**src/rtl/spi_master.sv**
```systemverilog
// SPI mode-0 master (CPOL=0, CPHA=0, MSB first).
// Bytes arrive through a one-entry skid buffer and are serialised onto
// sclk/mosi inside a cs_n frame. Each byte sampled on miso is returned as a
// one-cycle strobe. The buffer lets the next byte be loaded on the same edge
// that ends the current one, so consecutive bytes produce no sclk gap.
module spi_master #(
  parameter int CLK_DIV  = 3,  // clk_i cycles per sclk half-period (>=2)
  parameter int CS_SETUP = 2,  // cycles from cs_n fall to start of first low half
  parameter int CS_HOLD  = 2   // cycles from last sclk fall to cs_n rise
) (
  input  logic       clk_i,
  input  logic       rst_n_i,
  input  logic       tx_byte_vld_i,
  input  logic [7:0] tx_byte_data_i,
  input  logic       tx_byte_last_i,
  output logic       tx_byte_rdy_o,
  output logic       spi_sclk_o,
  output logic       spi_mosi_o,
  output logic       spi_cs_n_o,
  input  logic       spi_miso_i,
  output logic       rx_byte_vld_o,
  output logic [7:0] rx_byte_data_o,
  output logic       busy_o
);

  // One counter serves as sclk divider in SHIFT and as wait timer in SETUP/HOLD.
  function automatic int max3(input int a, input int b, input int c);
    int m;
    m = (a > b) ? a : b;
    return (m > c) ? m : c;
  endfunction

  localparam int CNT_W = $clog2(max3(CLK_DIV, CS_SETUP, CS_HOLD) + 1);
  localparam logic [CNT_W-1:0] CNT_ZERO   = {CNT_W{1'b0}};
  localparam logic [CNT_W-1:0] CNT_ONE    = CNT_W'(1);
  localparam logic [CNT_W-1:0] DIV_LAST   = CNT_W'(CLK_DIV - 1);
  localparam logic [CNT_W-1:0] SETUP_LAST = CNT_W'(CS_SETUP - 1);
  localparam logic [CNT_W-1:0] HOLD_LAST  = CNT_W'(CS_HOLD - 1);

  typedef enum logic [2:0] {
    ST_IDLE  = 3'd0,
    ST_SETUP = 3'd1,
    ST_SHIFT = 3'd2,
    ST_STALL = 3'd3,
    ST_HOLD  = 3'd4
  } state_t;

  state_t           state_r;
  state_t           state_next_s;
  logic [CNT_W-1:0] cnt_r;
  logic [3:0]       bit_cnt_r;
  logic [7:0]       tx_shift_r;
  logic [7:0]       rx_shift_r;
  logic             cur_last_r;
  logic             buf_full_r;
  logic [7:0]       buf_data_r;
  logic             buf_last_r;
  logic             sclk_r;
  logic             mosi_r;
  logic             cs_n_r;
  logic             rx_vld_r;
  logic [7:0]       rx_data_r;
  logic             rdy_r;
  logic             busy_r;

  logic             tick_s;
  logic             load_s;
  logic             start_s;
  logic             rise_s;
  logic             fall_s;
  logic             byte_done_s;
  logic             hold_done_s;
  logic             fire_s;
  logic             buf_full_next_s;

  // Next-state and control strobes; a load always empties the buffer.
  always_comb begin
    state_next_s = state_r;
    tick_s       = 1'b0;
    load_s       = 1'b0;
    start_s      = 1'b0;
    rise_s       = 1'b0;
    fall_s       = 1'b0;
    byte_done_s  = 1'b0;
    hold_done_s  = 1'b0;
    case (state_r)
      ST_IDLE: begin
        if (buf_full_r) begin
          load_s       = 1'b1;
          start_s      = 1'b1;
          state_next_s = ST_SETUP;
        end else begin
          state_next_s = ST_IDLE;
        end
      end
      ST_SETUP: begin
        if (cnt_r == SETUP_LAST) begin
          state_next_s = ST_SHIFT;
        end else begin
          state_next_s = ST_SETUP;
        end
      end
      ST_SHIFT: begin
        tick_s = (cnt_r == DIV_LAST);
        if (tick_s && !sclk_r) begin
          rise_s = 1'b1;
        end else if (tick_s && sclk_r) begin
          fall_s = 1'b1;
          if (bit_cnt_r == 4'd8) begin
            byte_done_s = 1'b1;
            if (cur_last_r) begin
              state_next_s = ST_HOLD;
            end else if (buf_full_r) begin
              load_s       = 1'b1;
              state_next_s = ST_SHIFT;
            end else begin
              state_next_s = ST_STALL;
            end
          end else begin
            state_next_s = ST_SHIFT;
          end
        end else begin
          state_next_s = ST_SHIFT;
        end
      end
      ST_STALL: begin
        if (buf_full_r) begin
          load_s       = 1'b1;
          state_next_s = ST_SHIFT;
        end else begin
          state_next_s = ST_STALL;
        end
      end
      ST_HOLD: begin
        if (cnt_r == HOLD_LAST) begin
          hold_done_s  = 1'b1;
          state_next_s = ST_IDLE;
        end else begin
          state_next_s = ST_HOLD;
        end
      end
      default: begin
        state_next_s = ST_IDLE;
      end
    endcase
  end

  // Buffer accepts only when empty, so rdy is simply the inverse of full.
  always_comb begin
    fire_s          = tx_byte_vld_i && rdy_r;
    buf_full_next_s = (buf_full_r && !load_s) || fire_s;
  end

  // FSM state register.
  always_ff @(posedge clk_i or negedge rst_n_i) begin
    if (!rst_n_i) begin
      state_r <= ST_IDLE;
    end else begin
      state_r <= state_next_s;
    end
  end

  // Divider/wait counter: cleared on every state entry and on each sclk toggle.
  always_ff @(posedge clk_i or negedge rst_n_i) begin
    if (!rst_n_i) begin
      cnt_r <= CNT_ZERO;
    end else if (state_next_s != state_r) begin
      cnt_r <= CNT_ZERO;
    end else if (state_r == ST_SHIFT) begin
      cnt_r <= tick_s ? CNT_ZERO : (cnt_r + CNT_ONE);
    end else if ((state_r == ST_SETUP) || (state_r == ST_HOLD)) begin
      cnt_r <= cnt_r + CNT_ONE;
    end else begin
      cnt_r <= CNT_ZERO;
    end
  end

  // Skid buffer holding one {data,last} entry plus registered rdy/busy.
  always_ff @(posedge clk_i or negedge rst_n_i) begin
    if (!rst_n_i) begin
      buf_full_r <= 1'b0;
      buf_data_r <= 8'h00;
      buf_last_r <= 1'b0;
      rdy_r      <= 1'b1;
      busy_r     <= 1'b0;
    end else begin
      buf_full_r <= buf_full_next_s;
      if (fire_s) begin
        buf_data_r <= tx_byte_data_i;
        buf_last_r <= tx_byte_last_i;
      end else begin
        buf_data_r <= buf_data_r;
        buf_last_r <= buf_last_r;
      end
      rdy_r  <= !buf_full_next_s;
      busy_r <= (state_next_s != ST_IDLE) || buf_full_next_s;
    end
  end

  // Transmit path: load presents bit7 at once, later bits change on sclk falls.
  always_ff @(posedge clk_i or negedge rst_n_i) begin
    if (!rst_n_i) begin
      tx_shift_r <= 8'h00;
      mosi_r     <= 1'b0;
      cur_last_r <= 1'b0;
    end else if (load_s) begin
      tx_shift_r <= buf_data_r;
      mosi_r     <= buf_data_r[7];
      cur_last_r <= buf_last_r;
    end else if (fall_s && !byte_done_s) begin
      tx_shift_r <= {tx_shift_r[6:0], 1'b0};
      mosi_r     <= tx_shift_r[6];
    end else if (hold_done_s) begin
      mosi_r     <= 1'b0;
    end else begin
      tx_shift_r <= tx_shift_r;
      mosi_r     <= mosi_r;
    end
  end

  // sclk, cs_n and bit counter; cs_n only moves at frame start and end.
  always_ff @(posedge clk_i or negedge rst_n_i) begin
    if (!rst_n_i) begin
      sclk_r    <= 1'b0;
      cs_n_r    <= 1'b1;
      bit_cnt_r <= 4'd0;
    end else begin
      if (rise_s) begin
        sclk_r <= 1'b1;
      end else if (fall_s) begin
        sclk_r <= 1'b0;
      end else begin
        sclk_r <= sclk_r;
      end
      if (start_s) begin
        cs_n_r <= 1'b0;
      end else if (hold_done_s) begin
        cs_n_r <= 1'b1;
      end else begin
        cs_n_r <= cs_n_r;
      end
      if (load_s || byte_done_s) begin
        bit_cnt_r <= 4'd0;
      end else if (rise_s) begin
        bit_cnt_r <= bit_cnt_r + 4'd1;
      end else begin
        bit_cnt_r <= bit_cnt_r;
      end
    end
  end

  // Receive path: sample miso on rising sclk, publish on the byte's last fall.
  always_ff @(posedge clk_i or negedge rst_n_i) begin
    if (!rst_n_i) begin
      rx_shift_r <= 8'h00;
      rx_vld_r   <= 1'b0;
      rx_data_r  <= 8'h00;
    end else begin
      if (rise_s) begin
        rx_shift_r <= {rx_shift_r[6:0], spi_miso_i};
      end else begin
        rx_shift_r <= rx_shift_r;
      end
      rx_vld_r <= byte_done_s;
      if (byte_done_s) begin
        rx_data_r <= rx_shift_r;
      end else begin
        rx_data_r <= rx_data_r;
      end
    end
  end

  assign tx_byte_rdy_o  = rdy_r;
  assign spi_sclk_o     = sclk_r;
  assign spi_mosi_o     = mosi_r;
  assign spi_cs_n_o     = cs_n_r;
  assign rx_byte_vld_o  = rx_vld_r;
  assign rx_byte_data_o = rx_data_r;
  assign busy_o         = busy_r;

endmodule

```
**config.mk**
```make
export PLATFORM = ihp-sg13g2
export DESIGN_NAME = spi_master
export DESIGN_NICKNAME = d
export VERILOG_FILES = /design/src/rtl/spi_master.sv
export SDC_FILE = /design/constraint.sdc
export NUM_CORES = 1
export LEC_CHECK = 0
export BUFFER_PORTS_ARGS = -buffer_cell sg13g2_buf_4
export CAP_MARGIN = 10
export CORE_MARGIN = 22
export CORE_UTILIZATION = 30
export CTS_BUF_LIST = sg13g2_buf_4 sg13g2_buf_8
export DETAILED_ROUTE_END_ITERATION = 10
export PLACE_DENSITY_LB_ADDON = 0.12
export SYNTH_ARGS = -nofsm -noshare
export SYNTH_HDL_FRONTEND = slang
export SYNTH_SLANG_ARGS = --single-unit
```
**constraint.sdc**
```tcl
create_clock -name clk_i -period 3.4 [get_ports clk_i]
set_clock_uncertainty 0.1 [all_clocks]
set_input_delay 0.34 -clock clk_i [delete_from_list [all_inputs] [get_ports clk_i]]
set_output_delay 0.34 -clock clk_i [all_outputs]
set_load 0.02 [all_outputs]
```
==> qor.yml, run 1 <==
min_period_ns: 1.45
tightestPinTransition_ns: 0.278
timing_max_transition_violations_final: 0
final_layout_size_suffix_gt1_share_pct: 18.1
stdcell_count: 226
gr-total-overflow: 0
synthesis.area_mm2: 0.00389
first_pass_grt_wire_length_um: 9760
tapCellCount: 0
rows: 29
postCtsSetupRepairBufs: 0
io_buffers: 26
power.density_mw_per_mm2: 388
period_share_pct: 42.6
yosysUniqueCellTypes: 29
synth-warning-count: 1
p_total_mw: 1.72
num_vias: 1382
tns_ns: 0
wl_metal4_um: 97
setup.worst_path.end_class: "register"
initialDrtViolationCount: 49
die_h_um: 158
status: "complete, no violations"
synth_area_leader_cell: "sg13g2_dfrbpq_1"
clk_latency_ns: 0.24
fmax_ghz: 0.690
most_used_flip_flop_cell_after_synthesis: "sg13g2_dfrbpq_1"
cts_num_sinks: 49
postCtsResizedCells: 0
core_box_area_mm2: 0.0125
vias_per_cell: 6.12
hold_viol_final: 0
leakage_nw: 528
total_detailed_routing_wirelength_um: 6170
fillCellCount: 775
start_util_pct: 31.2
dieWidth_um: 158
finalWeightedCongestion: 0.492
hpwl_um: 4640
synth_sequential_area_ratio_pct: 61.7
clock_tree.buffer_depth: 2
clk_tree_root_cell: "sg13g2_buf_4"
multi_input_comb_area_mm2: 0.00134
post_layout_nets: 234
synthMostInstantiatedCell: "sg13g2_dfrbpq_1"
synthCells: 177
vdd.ir_drop.worst_v: 0.00300
worst_setup_hold_path_clk_slew_ns: 0.05
count_of_unresolved_drc_violations_after_routing: 0
seq_area_mm2: 0.00240
grt_pass1_vias: 1497
maximum_number_of_pins_on_one_net_before_global_route_repair: 9
detailroute.wirelength.metal3_um: 2990
timing.critical_path.arrival_ns: 1.47
synth_commonest_cells: "sg13g2_dfrbpq_1, sg13g2_mux2_1, sg13g2_o21ai_1"
yosys_reg_bits: 49
cts_inserted_buffers: 9
post_synth.cell_area_avg_um2: 22.0
max_cap_viol_count: 0
setup_repair_after_global_routing_missed_its_margin: "no"
area.growth.synth_to_final_pct: 14.1
design.die.area_mm2: 0.0249
grt_antenna_before_repair: 0
tritoncts: "built"
cts-hold-fix-buffers: 0
groute.usage.overall_pct: 3.63
critical_path_class: "reg -> reg"
startpoint_type: "register"
route.antenna.remaining_nets: 0
drt-metal2-wl_um: 3090
diodes: 0
number_of_max_fanout_violations_in_the_final_report: 0
setup_viol: 0
synth_fp_nets: 190
routed_wire_length_per_instance_um: 27.3
critPathMaxFanout: 7
synth.top_cell.area_share_pct: 61.7
timing.hold.worst.class: "in -> async"
floorplan.io_pins: 27
max_slew_margin_pct: 88.9
timing.critical_path.required_ns: 3.42
synth.top_cells.by_area: "sg13g2_dfrbpq_1, sg13g2_mux2_1, sg13g2_o21ai_1"
cts_htree_levels: 3
numPlacedInstances: 210
detail_route.first_pass.iterations: 4
per-layer routing:
metal	part of all wire, %	vias to the layer above	GRT usage [%]
Metal5	0	-	0
Metal1	-	749	-
Metal3	48	14	6.15
Metal2	50	619	8.66
Metal4	1.6	0	0
critical path: stages, from the launching register on:
cell and delay (ns):
sg13g2_dfrbpq_1 0.23, sg13g2_nand2b_2 0.19, sg13g2_nor3_2 0.16, sg13g2_and3_1 0.23
sg13g2_buf_1 0.21, sg13g2_mux2_1 0.20
area by class of cell:
| cell class | instances | area share [%] |
|---|---|---|
| Clock buffer | 9 | 2.94 |
| Inverter | 12 | 1.47 |
| Clock inverter | 7 | 0.858 |
| Timing Repair Buffer | 39 | 10.6 |
| Multi-Input combinational cell | 110 | 30.1 |
| Sequential cell | 49 | 54.0 |
metrics by stage:
stage | hold WS, ns | area, um2 | setup slack [ns] | utilization, %
after detailed placement | 0.188 | 4270 | 1.95 | 34.3
after CTS | 0.177 | 4440 | 1.93 | 35.6
after floorplan | 0.159 | 3890 | 2.19 | -
after global routing | 0.159 | 4440 | 1.85 | 35.6
final | 0.183 | 4440 | 1.95 | 35.6
after global placement | 0.174 | 4270 | 2.00 | 34.3
sequential cells by signal (all words and copies together) (netlist names), 2 cells and up:
signal	count
buf_data_r	8
rx_byte_data_o	8
rx_shift_r	8
tx_shift_r	7
bit_cnt_r	4
state_r	3
cnt_r	2
power by group:
group / switching [mW] / internal [mW]
logic: 0.178 / 0.189
registers: 0.0886 / 1.03
clock network: 0.132 / 0.104
cell families after synthesis:
| family | Yosys count | synth area share [%] |
|---|---|---|
| flip-flops | 49 | 61.7 |
| AND/OR/NAND/NOR | 47 | 11.7 |
| AO/OA/AOI/OAI | 30 | 7.73 |
| multiplexers | 27 | 12.6 |
| buffers and inverters | 18 | 4.05 |
| XOR/XNOR | 6 | 2.24 |
final timing paths:
check	from	end	slack, ns	depth (start not counted)
worst max-delay path	state_r[2]	rx_byte_data_o[1]	1.95	5
worst min-delay path	rst_n_i	tx_byte_rdy_o	0.18	1
worst max register to register	state_r[2]	rx_byte_data_o[1]	1.95	5
worst min register to register	buf_data_r[0]	tx_shift_r[0]	0.20	2
max in group asynchronous	rst_n_i	rx_byte_data_o[5]	2.30	4
min in group clk_i	tx_byte_last_i	buf_last_r	0.19	2
cells in the final DEF (no fill, tap or decap):
cell / netlist / final
sg13g2_a21o_1: 5 / 5
sg13g2_a21oi_1: 3 / 3
sg13g2_a22oi_1: 6 / 6
sg13g2_and3_1: 2 / 2
sg13g2_buf_1: 1 / 13
sg13g2_buf_4: 2 / 35
sg13g2_dfrbpq_1: 49 / 49
sg13g2_inv_1: 12 / 19
sg13g2_mux2_1: 26 / 26
sg13g2_mux2_2: 1 / 1
sg13g2_nand2_1: 9 / 9
sg13g2_nand2b_1: 3 / 3
sg13g2_nand2b_2: 2 / 2
sg13g2_nand3_1: 5 / 5
sg13g2_nand3b_1: 1 / 1
sg13g2_nand4_1: 3 / 3
sg13g2_nor2_1: 11 / 11
sg13g2_nor2b_1: 2 / 2
sg13g2_nor3_1: 1 / 1
sg13g2_nor3_2: 1 / 1
sg13g2_nor4_1: 1 / 1
sg13g2_nor4_2: 2 / 2
sg13g2_o21ai_1: 16 / 16
sg13g2_or2_1: 3 / 3
sg13g2_or3_1: 1 / 1
sg13g2_xnor2_1: 2 / 2
sg13g2_xor2_1: 4 / 4
(Power assumes the default switching activity.)
==> inputs of run 2 (changes only) <==
--- a/config.mk
+++ b/config.mk
@@ -5,6 +5,7 @@
 export SDC_FILE = /design/constraint.sdc
 export NUM_CORES = 1
 export LEC_CHECK = 0
+export ABC_AREA = 1
 export BUFFER_PORTS_ARGS = -buffer_cell sg13g2_buf_4
 export CAP_MARGIN = 10
 export CORE_MARGIN = 22
==> constraint.sdc (replaced) <==
create_clock -name clk_i -period 1.21 [get_ports clk_i]
set_clock_uncertainty 0.1 [all_clocks]
set_input_delay 0.121 -clock clk_i [delete_from_list [all_inputs] [get_ports clk_i]]
set_output_delay 0.121 -clock clk_i [all_outputs]
set_load 0.02 [all_outputs]
==> qor.yml, run 2 <==
setup_repair_after_global_routing_missed_its_margin: "yes"
synth_area_leader_cell: "sg13g2_dfrbpq_1"
synth-xor-area-share_pct: 0.378
cts_num_sinks: 49
detailroute.wirelength.metal3_um: 3110
fillCellCount: 786
layout_setup_ws_ns: -0.00790
num_vias: 1666
synth_comb_area_leader: "simple AND/OR/NAND/NOR gates"
number_of_max_fanout_violations_in_the_final_report: 0
gr-total-overflow: 0
period_share_pct: 101
post_synth_mux_area_share_pct: 0.944
detailedPlace.worstSlack_ns: 0.0150
fmax_ghz: 0.821
final_layout_size_suffix_gt1_share_pct: 23.1
core_box_area_mm2: 0.0124
area.growth.synth_to_final_pct: 29.6
status: "finished, violations left"
most_frequent_cells_in_the_layout: "sg13g2_dfrbpq_1, sg13g2_inv_1, sg13g2_buf_4, sg13g2_buf_1, sg13g2_nor2_1"
timing.critical_path.required_ns: 1.21
route.antenna.remaining_nets: 0
most_used_flip_flop_cell_after_synthesis: "sg13g2_dfrbpq_1"
synthMostInstantiatedCell: "sg13g2_dfrbpq_1"
grt_antenna_before_repair: 0
failed_checks: "setup timing"
synth_fp_nets: 239
leakage_nw: 487
initialDrtViolationCount: 49
tightestPinTransition_ns: 0.257
vdd.ir_drop.worst_v: 0.00817
setup.worst_path.end_class: "register"
clk_latency_ns: 0.24
synth_sequential_area_ratio_pct: 62.5
place_area_mm2: 0.00450
setup_viol: 2
tapCellCount: 0
wl_metal4_um: 21
clock_tree.buffer_depth: 2
grt_pass1_vias: 1833
max_slew_margin_pct: 89.7
cts_inserted_buffers: 9
power.density_mw_per_mm2: 979
synthSimpleGateAreaFrac_pct: 22.2
yosys_reg_bits: 49
routed_wire_length_per_instance_um: 20.2
rows: 29
mostFrequentLayoutCell: "sg13g2_dfrbpq_1"
critical_path_class: "reg -> reg"
synthCells: 226
synth_commonest_cells: "sg13g2_dfrbpq_1, sg13g2_inv_1, sg13g2_nor2_1"
post_layout_nets: 324
path_cells: "inv_2, nor3_2, nand2_2, buf_2, nor2_2, buf_1, inv_1, nor2_1, nor2_1, nor3_2"
final_core_util_pct: 40.3
drt-metal2-wl_um: 3250
count_of_unresolved_drc_violations_after_routing: 0
clk_tree_root_cell: "sg13g2_buf_4"
cts_htree_levels: 3
finalWeightedCongestion: 0.479
min_period_ns: 1.22
vias_per_cell: 5.27
critical-path-slowest-cell: "sg13g2_dfrbpq_2"
post_synth.cell_area_avg_um2: 17.0
maximum_number_of_pins_on_one_net_before_global_route_repair: 9
critPathMaxFanout: 3
floorplan.io_pins: 27
hold_viol_final: 0
yosysUniqueCellTypes: 25
synthesis.area_mm2: 0.00384
total_detailed_routing_wirelength_um: 6380
tritoncts: "built"
synth.top_cell.area_share_pct: 62.5
dieWidth_um: 157
detail_route.first_pass.iterations: 4
timing_max_transition_violations_final: 0
synth-warning-count: 1
final_cell_area_mm2: 0.00498
timing.hold.worst.class: "in -> reg"
hpwl_um: 4880
timing.critical_path.arrival_ns: 1.22
cp_peak_stage_delay_ns: 0.20
startpoint_type: "register"
max_cap_viol_count: 0
critical_path.n_buffers_inverters: 4
p_total_mw: 4.87
fin_hold_ws_ns: 0.122
design.die.area_mm2: 0.0247
die_h_um: 157
groute.usage.overall_pct: 3.87
first_pass_grt_wire_length_um: 10500
start_util_pct: 31.1
synth-compound-area-share_pct: 7.88
io_buffers: 26
diodes: 0
worst_path_dominant_cell_family: "simple AND/OR/NAND/NOR gates"
synth.top_cells.by_area: "sg13g2_dfrbpq_1, sg13g2_nor2_1, sg13g2_nand3_1"
worst_setup_hold_path_clk_slew_ns: 0.05
-- run 2: cell families after synthesis --
family                    Yosys count
DFF                                49
xor gates and xnor gates            1
muxes                               2
buffers and inverters              39
AOI/OAI and AO/OA                  33
and+or+nand+nor                   102
-- run 2: final timing paths --
kind / start / end / slack [ns] / cells after the start
max in group asynchronous: rst_n_i / cnt_r[0] / 0.30 / 4
max reg2reg: cnt_r[1] / bit_cnt_r[1] / -0.008 / 10
max: cnt_r[1] / bit_cnt_r[1] / -0.008 / 10
min: tx_byte_vld_i / buf_data_r[4] / 0.12 / 3
min in group asynchronous: rst_n_i / tx_shift_r[4] / 0.35 / 2
min reg2reg: buf_data_r[1] / buf_data_r[1] / 0.19 / 2
-- run 2: final cells by class --
class	count	area, um2	area share [%]
Timing Repair Buffer	79	947	19.0
Sequential cell	49	2410	48.3
Inverter	34	194	3.90
Clock buffer	9	131	2.62
Clock inverter	7	38.1	0.765
Multi-Input combinational cell	138	1260	25.4
-- run 2: layer usage --
layer   global-route usage [%]  up-vias  part of all wire [%]
Metal1                       -      941                     -
Metal2                    8.87      720                    51
Metal3                    6.82        5                    49
Metal4                       0        0                  0.33
Metal5                       0        -                     0
-- run 2: per-stage QoR --
step,TNS (ns),cells
detailed placement,0,287
CTS,-0.00906,314
global placement,0,287
floorplan,0,226
global route,-1.64,316
finish,-0.00923,316
-- run 2: worst min-delay path, stage by stage --
cell and delay (ns):
sg13g2_buf_4 0.06, sg13g2_nand2_1 0.15, sg13g2_a21oi_1 0.10
-- run 2: timing repair --
| item | 4_1_cts | 5_1_grt |
|---|---|---|
| endpoints found under the hold margin | 13 | 0 |
| setup endpoints to repair | 3 | 32 |
| resized for setup | 3 | 23 |
| hold buffers | 11 | 0 |
| setup buffers | 0 | 2 |
| pin swaps | 1 | 6 |
-- run 2: power by group --
part	internal (mW)	total, mW	switching (mW)
combinational	0.546	1.14	0.595
clock	0.292	0.660	0.368
sequential	2.89	3.07	0.181
==> inputs of run 3 (changes only) <==
==> constraint.sdc (replaced) <==
create_clock -name clk_i -period 1.15 [get_ports clk_i]
set_clock_uncertainty 0.1 [all_clocks]
set_input_delay 0.115 -clock clk_i [delete_from_list [all_inputs] [get_ports clk_i]]
set_output_delay 0.115 -clock clk_i [all_outputs]
set_load 0.02 [all_outputs]
==> qor.yml, run 3 (synthesis gave the netlist of run 2 again) <==
vias_per_cell: 5.12
tightestPinTransition_ns: 0.272
leakage_nw: 470
rows: 29
path_cells: "inv_2, buf_1, buf_1, buf_1, buf_1, buf_1, buf_1, buf_1, buf_1, buf_2, nor3_2, nor3_2"
cts_inserted_buffers: 9
failed_checks: "setup timing"
grt_antenna_before_repair: 0
wl_metal4_um: 142
detail_route.first_pass.iterations: 4
startpoint_type: "register"
place_area_mm2: 0.00463
floorplan.io_pins: 27
clk_latency_ns: 0.23
die_h_um: 157
num_vias: 1796
count_of_unresolved_drc_violations_after_routing: 0
detailroute.wirelength.metal3_um: 3160
power.density_mw_per_mm2: 991
final_cell_area_mm2: 0.00531
maximum_number_of_pins_on_one_net_before_global_route_repair: 9
cts_htree_levels: 3
hold_viol_final: 0
status: "finished, violations left"
total_detailed_routing_wirelength_um: 7030
fmax_ghz: 0.819
first_pass_grt_wire_length_um: 11200
route.antenna.remaining_nets: 0
numPlacedInstances: 304
timing.critical_path.arrival_ns: 1.24
gr-total-overflow: 0
start_util_pct: 31.1
setup.worst_path.end_class: "register"
drt-metal2-wl_um: 3730
timing.critical_path.required_ns: 1.17
period_share_pct: 106
vdd.ir_drop.worst_v: 0.00655
tns_ns: -0.199
dieWidth_um: 157
area.growth.synth_to_final_pct: 38.1
stdcell_count: 351
final_core_util_pct: 42.9
r2r_cells: 12
min_period_ns: 1.22
final_layout_size_suffix_gt1_share_pct: 23.9
core_box_area_mm2: 0.0124
critPathMaxFanout: 2
timing_max_transition_violations_final: 0
post_layout_nets: 359
critPathMostFrequentCell: "sg13g2_buf_1"
detailedPlace.worstSlack_ns: -0.0831
worst_hold_path.num_cells: 3
max_cap_viol_count: 0
tritoncts: "built"
clock_tree.buffer_depth: 2
max_slew_margin_pct: 89.2
worst_setup_hold_path_clk_slew_ns: 0.05
tapCellCount: 0
top_routing_layer_in_use: "Metal4"
clk_tree_root_cell: "sg13g2_buf_4"
layout_setup_ws_ns: -0.0715
critical_path_class: "reg -> reg"
groute.usage.overall_pct: 4.11
grt_pass1_vias: 1940
initialDrtViolationCount: 86
io_buffers: 26
cts_num_sinks: 49
timing.hold.worst.class: "in -> reg"
design.die.area_mm2: 0.0247
cp_peak_stage_delay_ns: 0.20
critical-path-slowest-cell: "sg13g2_dfrbpq_1"
routed_wire_length_per_instance_um: 20.0
setup_repair_after_global_routing_missed_its_margin: "yes"
setup_viol: 6
most_frequent_cells_in_the_layout: "sg13g2_buf_1, sg13g2_dfrbpq_1, sg13g2_buf_4, sg13g2_inv_1, sg13g2_nor2_1"
hpwl_um: 5090
mostFrequentLayoutCell: "sg13g2_buf_1"
diodes: 0
number_of_max_fanout_violations_in_the_final_report: 0
finalWeightedCongestion: 0.480
-- run 3: final timing paths --
kind | startpoint | end | slack, ns
max reg2reg | bit_cnt_r[3] | bit_cnt_r[3] | -0.07
min reg2reg | rx_shift_r[4] | rx_shift_r[5] | 0.19
max in group asynchronous | rst_n_i | state_r[2] | 0.29
min | tx_byte_vld_i | buf_data_r[4] | 0.13
min in group asynchronous | rst_n_i | buf_data_r[2] | 0.35
max | bit_cnt_r[3] | bit_cnt_r[3] | -0.07
-- run 3: per-stage QoR --
step                power, mW  hold WS [ns]
floorplan                3.89         0.112
global placement         4.41         0.172
detailed placement       4.42         0.176
CTS                      5.22         0.141
global route             5.56         0.158
finish                   5.26         0.133
-- run 3: final cells by class --
class,instances,area [um2]
Sequential cell,49,2410
Multi-Input combinational cell,138,1270
Timing Repair Buffer,114,1270
Clock buffer,9,131
Clock inverter,7,38.1
Inverter,34,191
Fill cell,785,7060
-- run 3: timing repair --
action	CTS	global route
setup endpoints to repair	27	27
hold buffers	11	0
resized for setup	15	24
hold endpoints to repair	11	0
pin swaps	6	8
setup buffers	14	8
-- run 3: where the power goes --
part / internal (mW) / switching, mW
Clock: 0.306 / 0.370
Sequential: 3.04 / 0.182
Combinational: 0.680 / 0.679
-- run 3: routing by layer --
metal / up-vias / global-route usage [%]
Metal5: - / 0
Metal4: 0 / 0
Metal3: 23 / 6.79
Metal2: 758 / 10.0
Metal1: 1015 / -
-- run 3: critical path: cells and delay by family, from the launching register on --
kind | cells | cell delay [ns]
buf+inv | 10 | 0.67
flops | 1 | 0.20
simple gates | 2 | 0.16
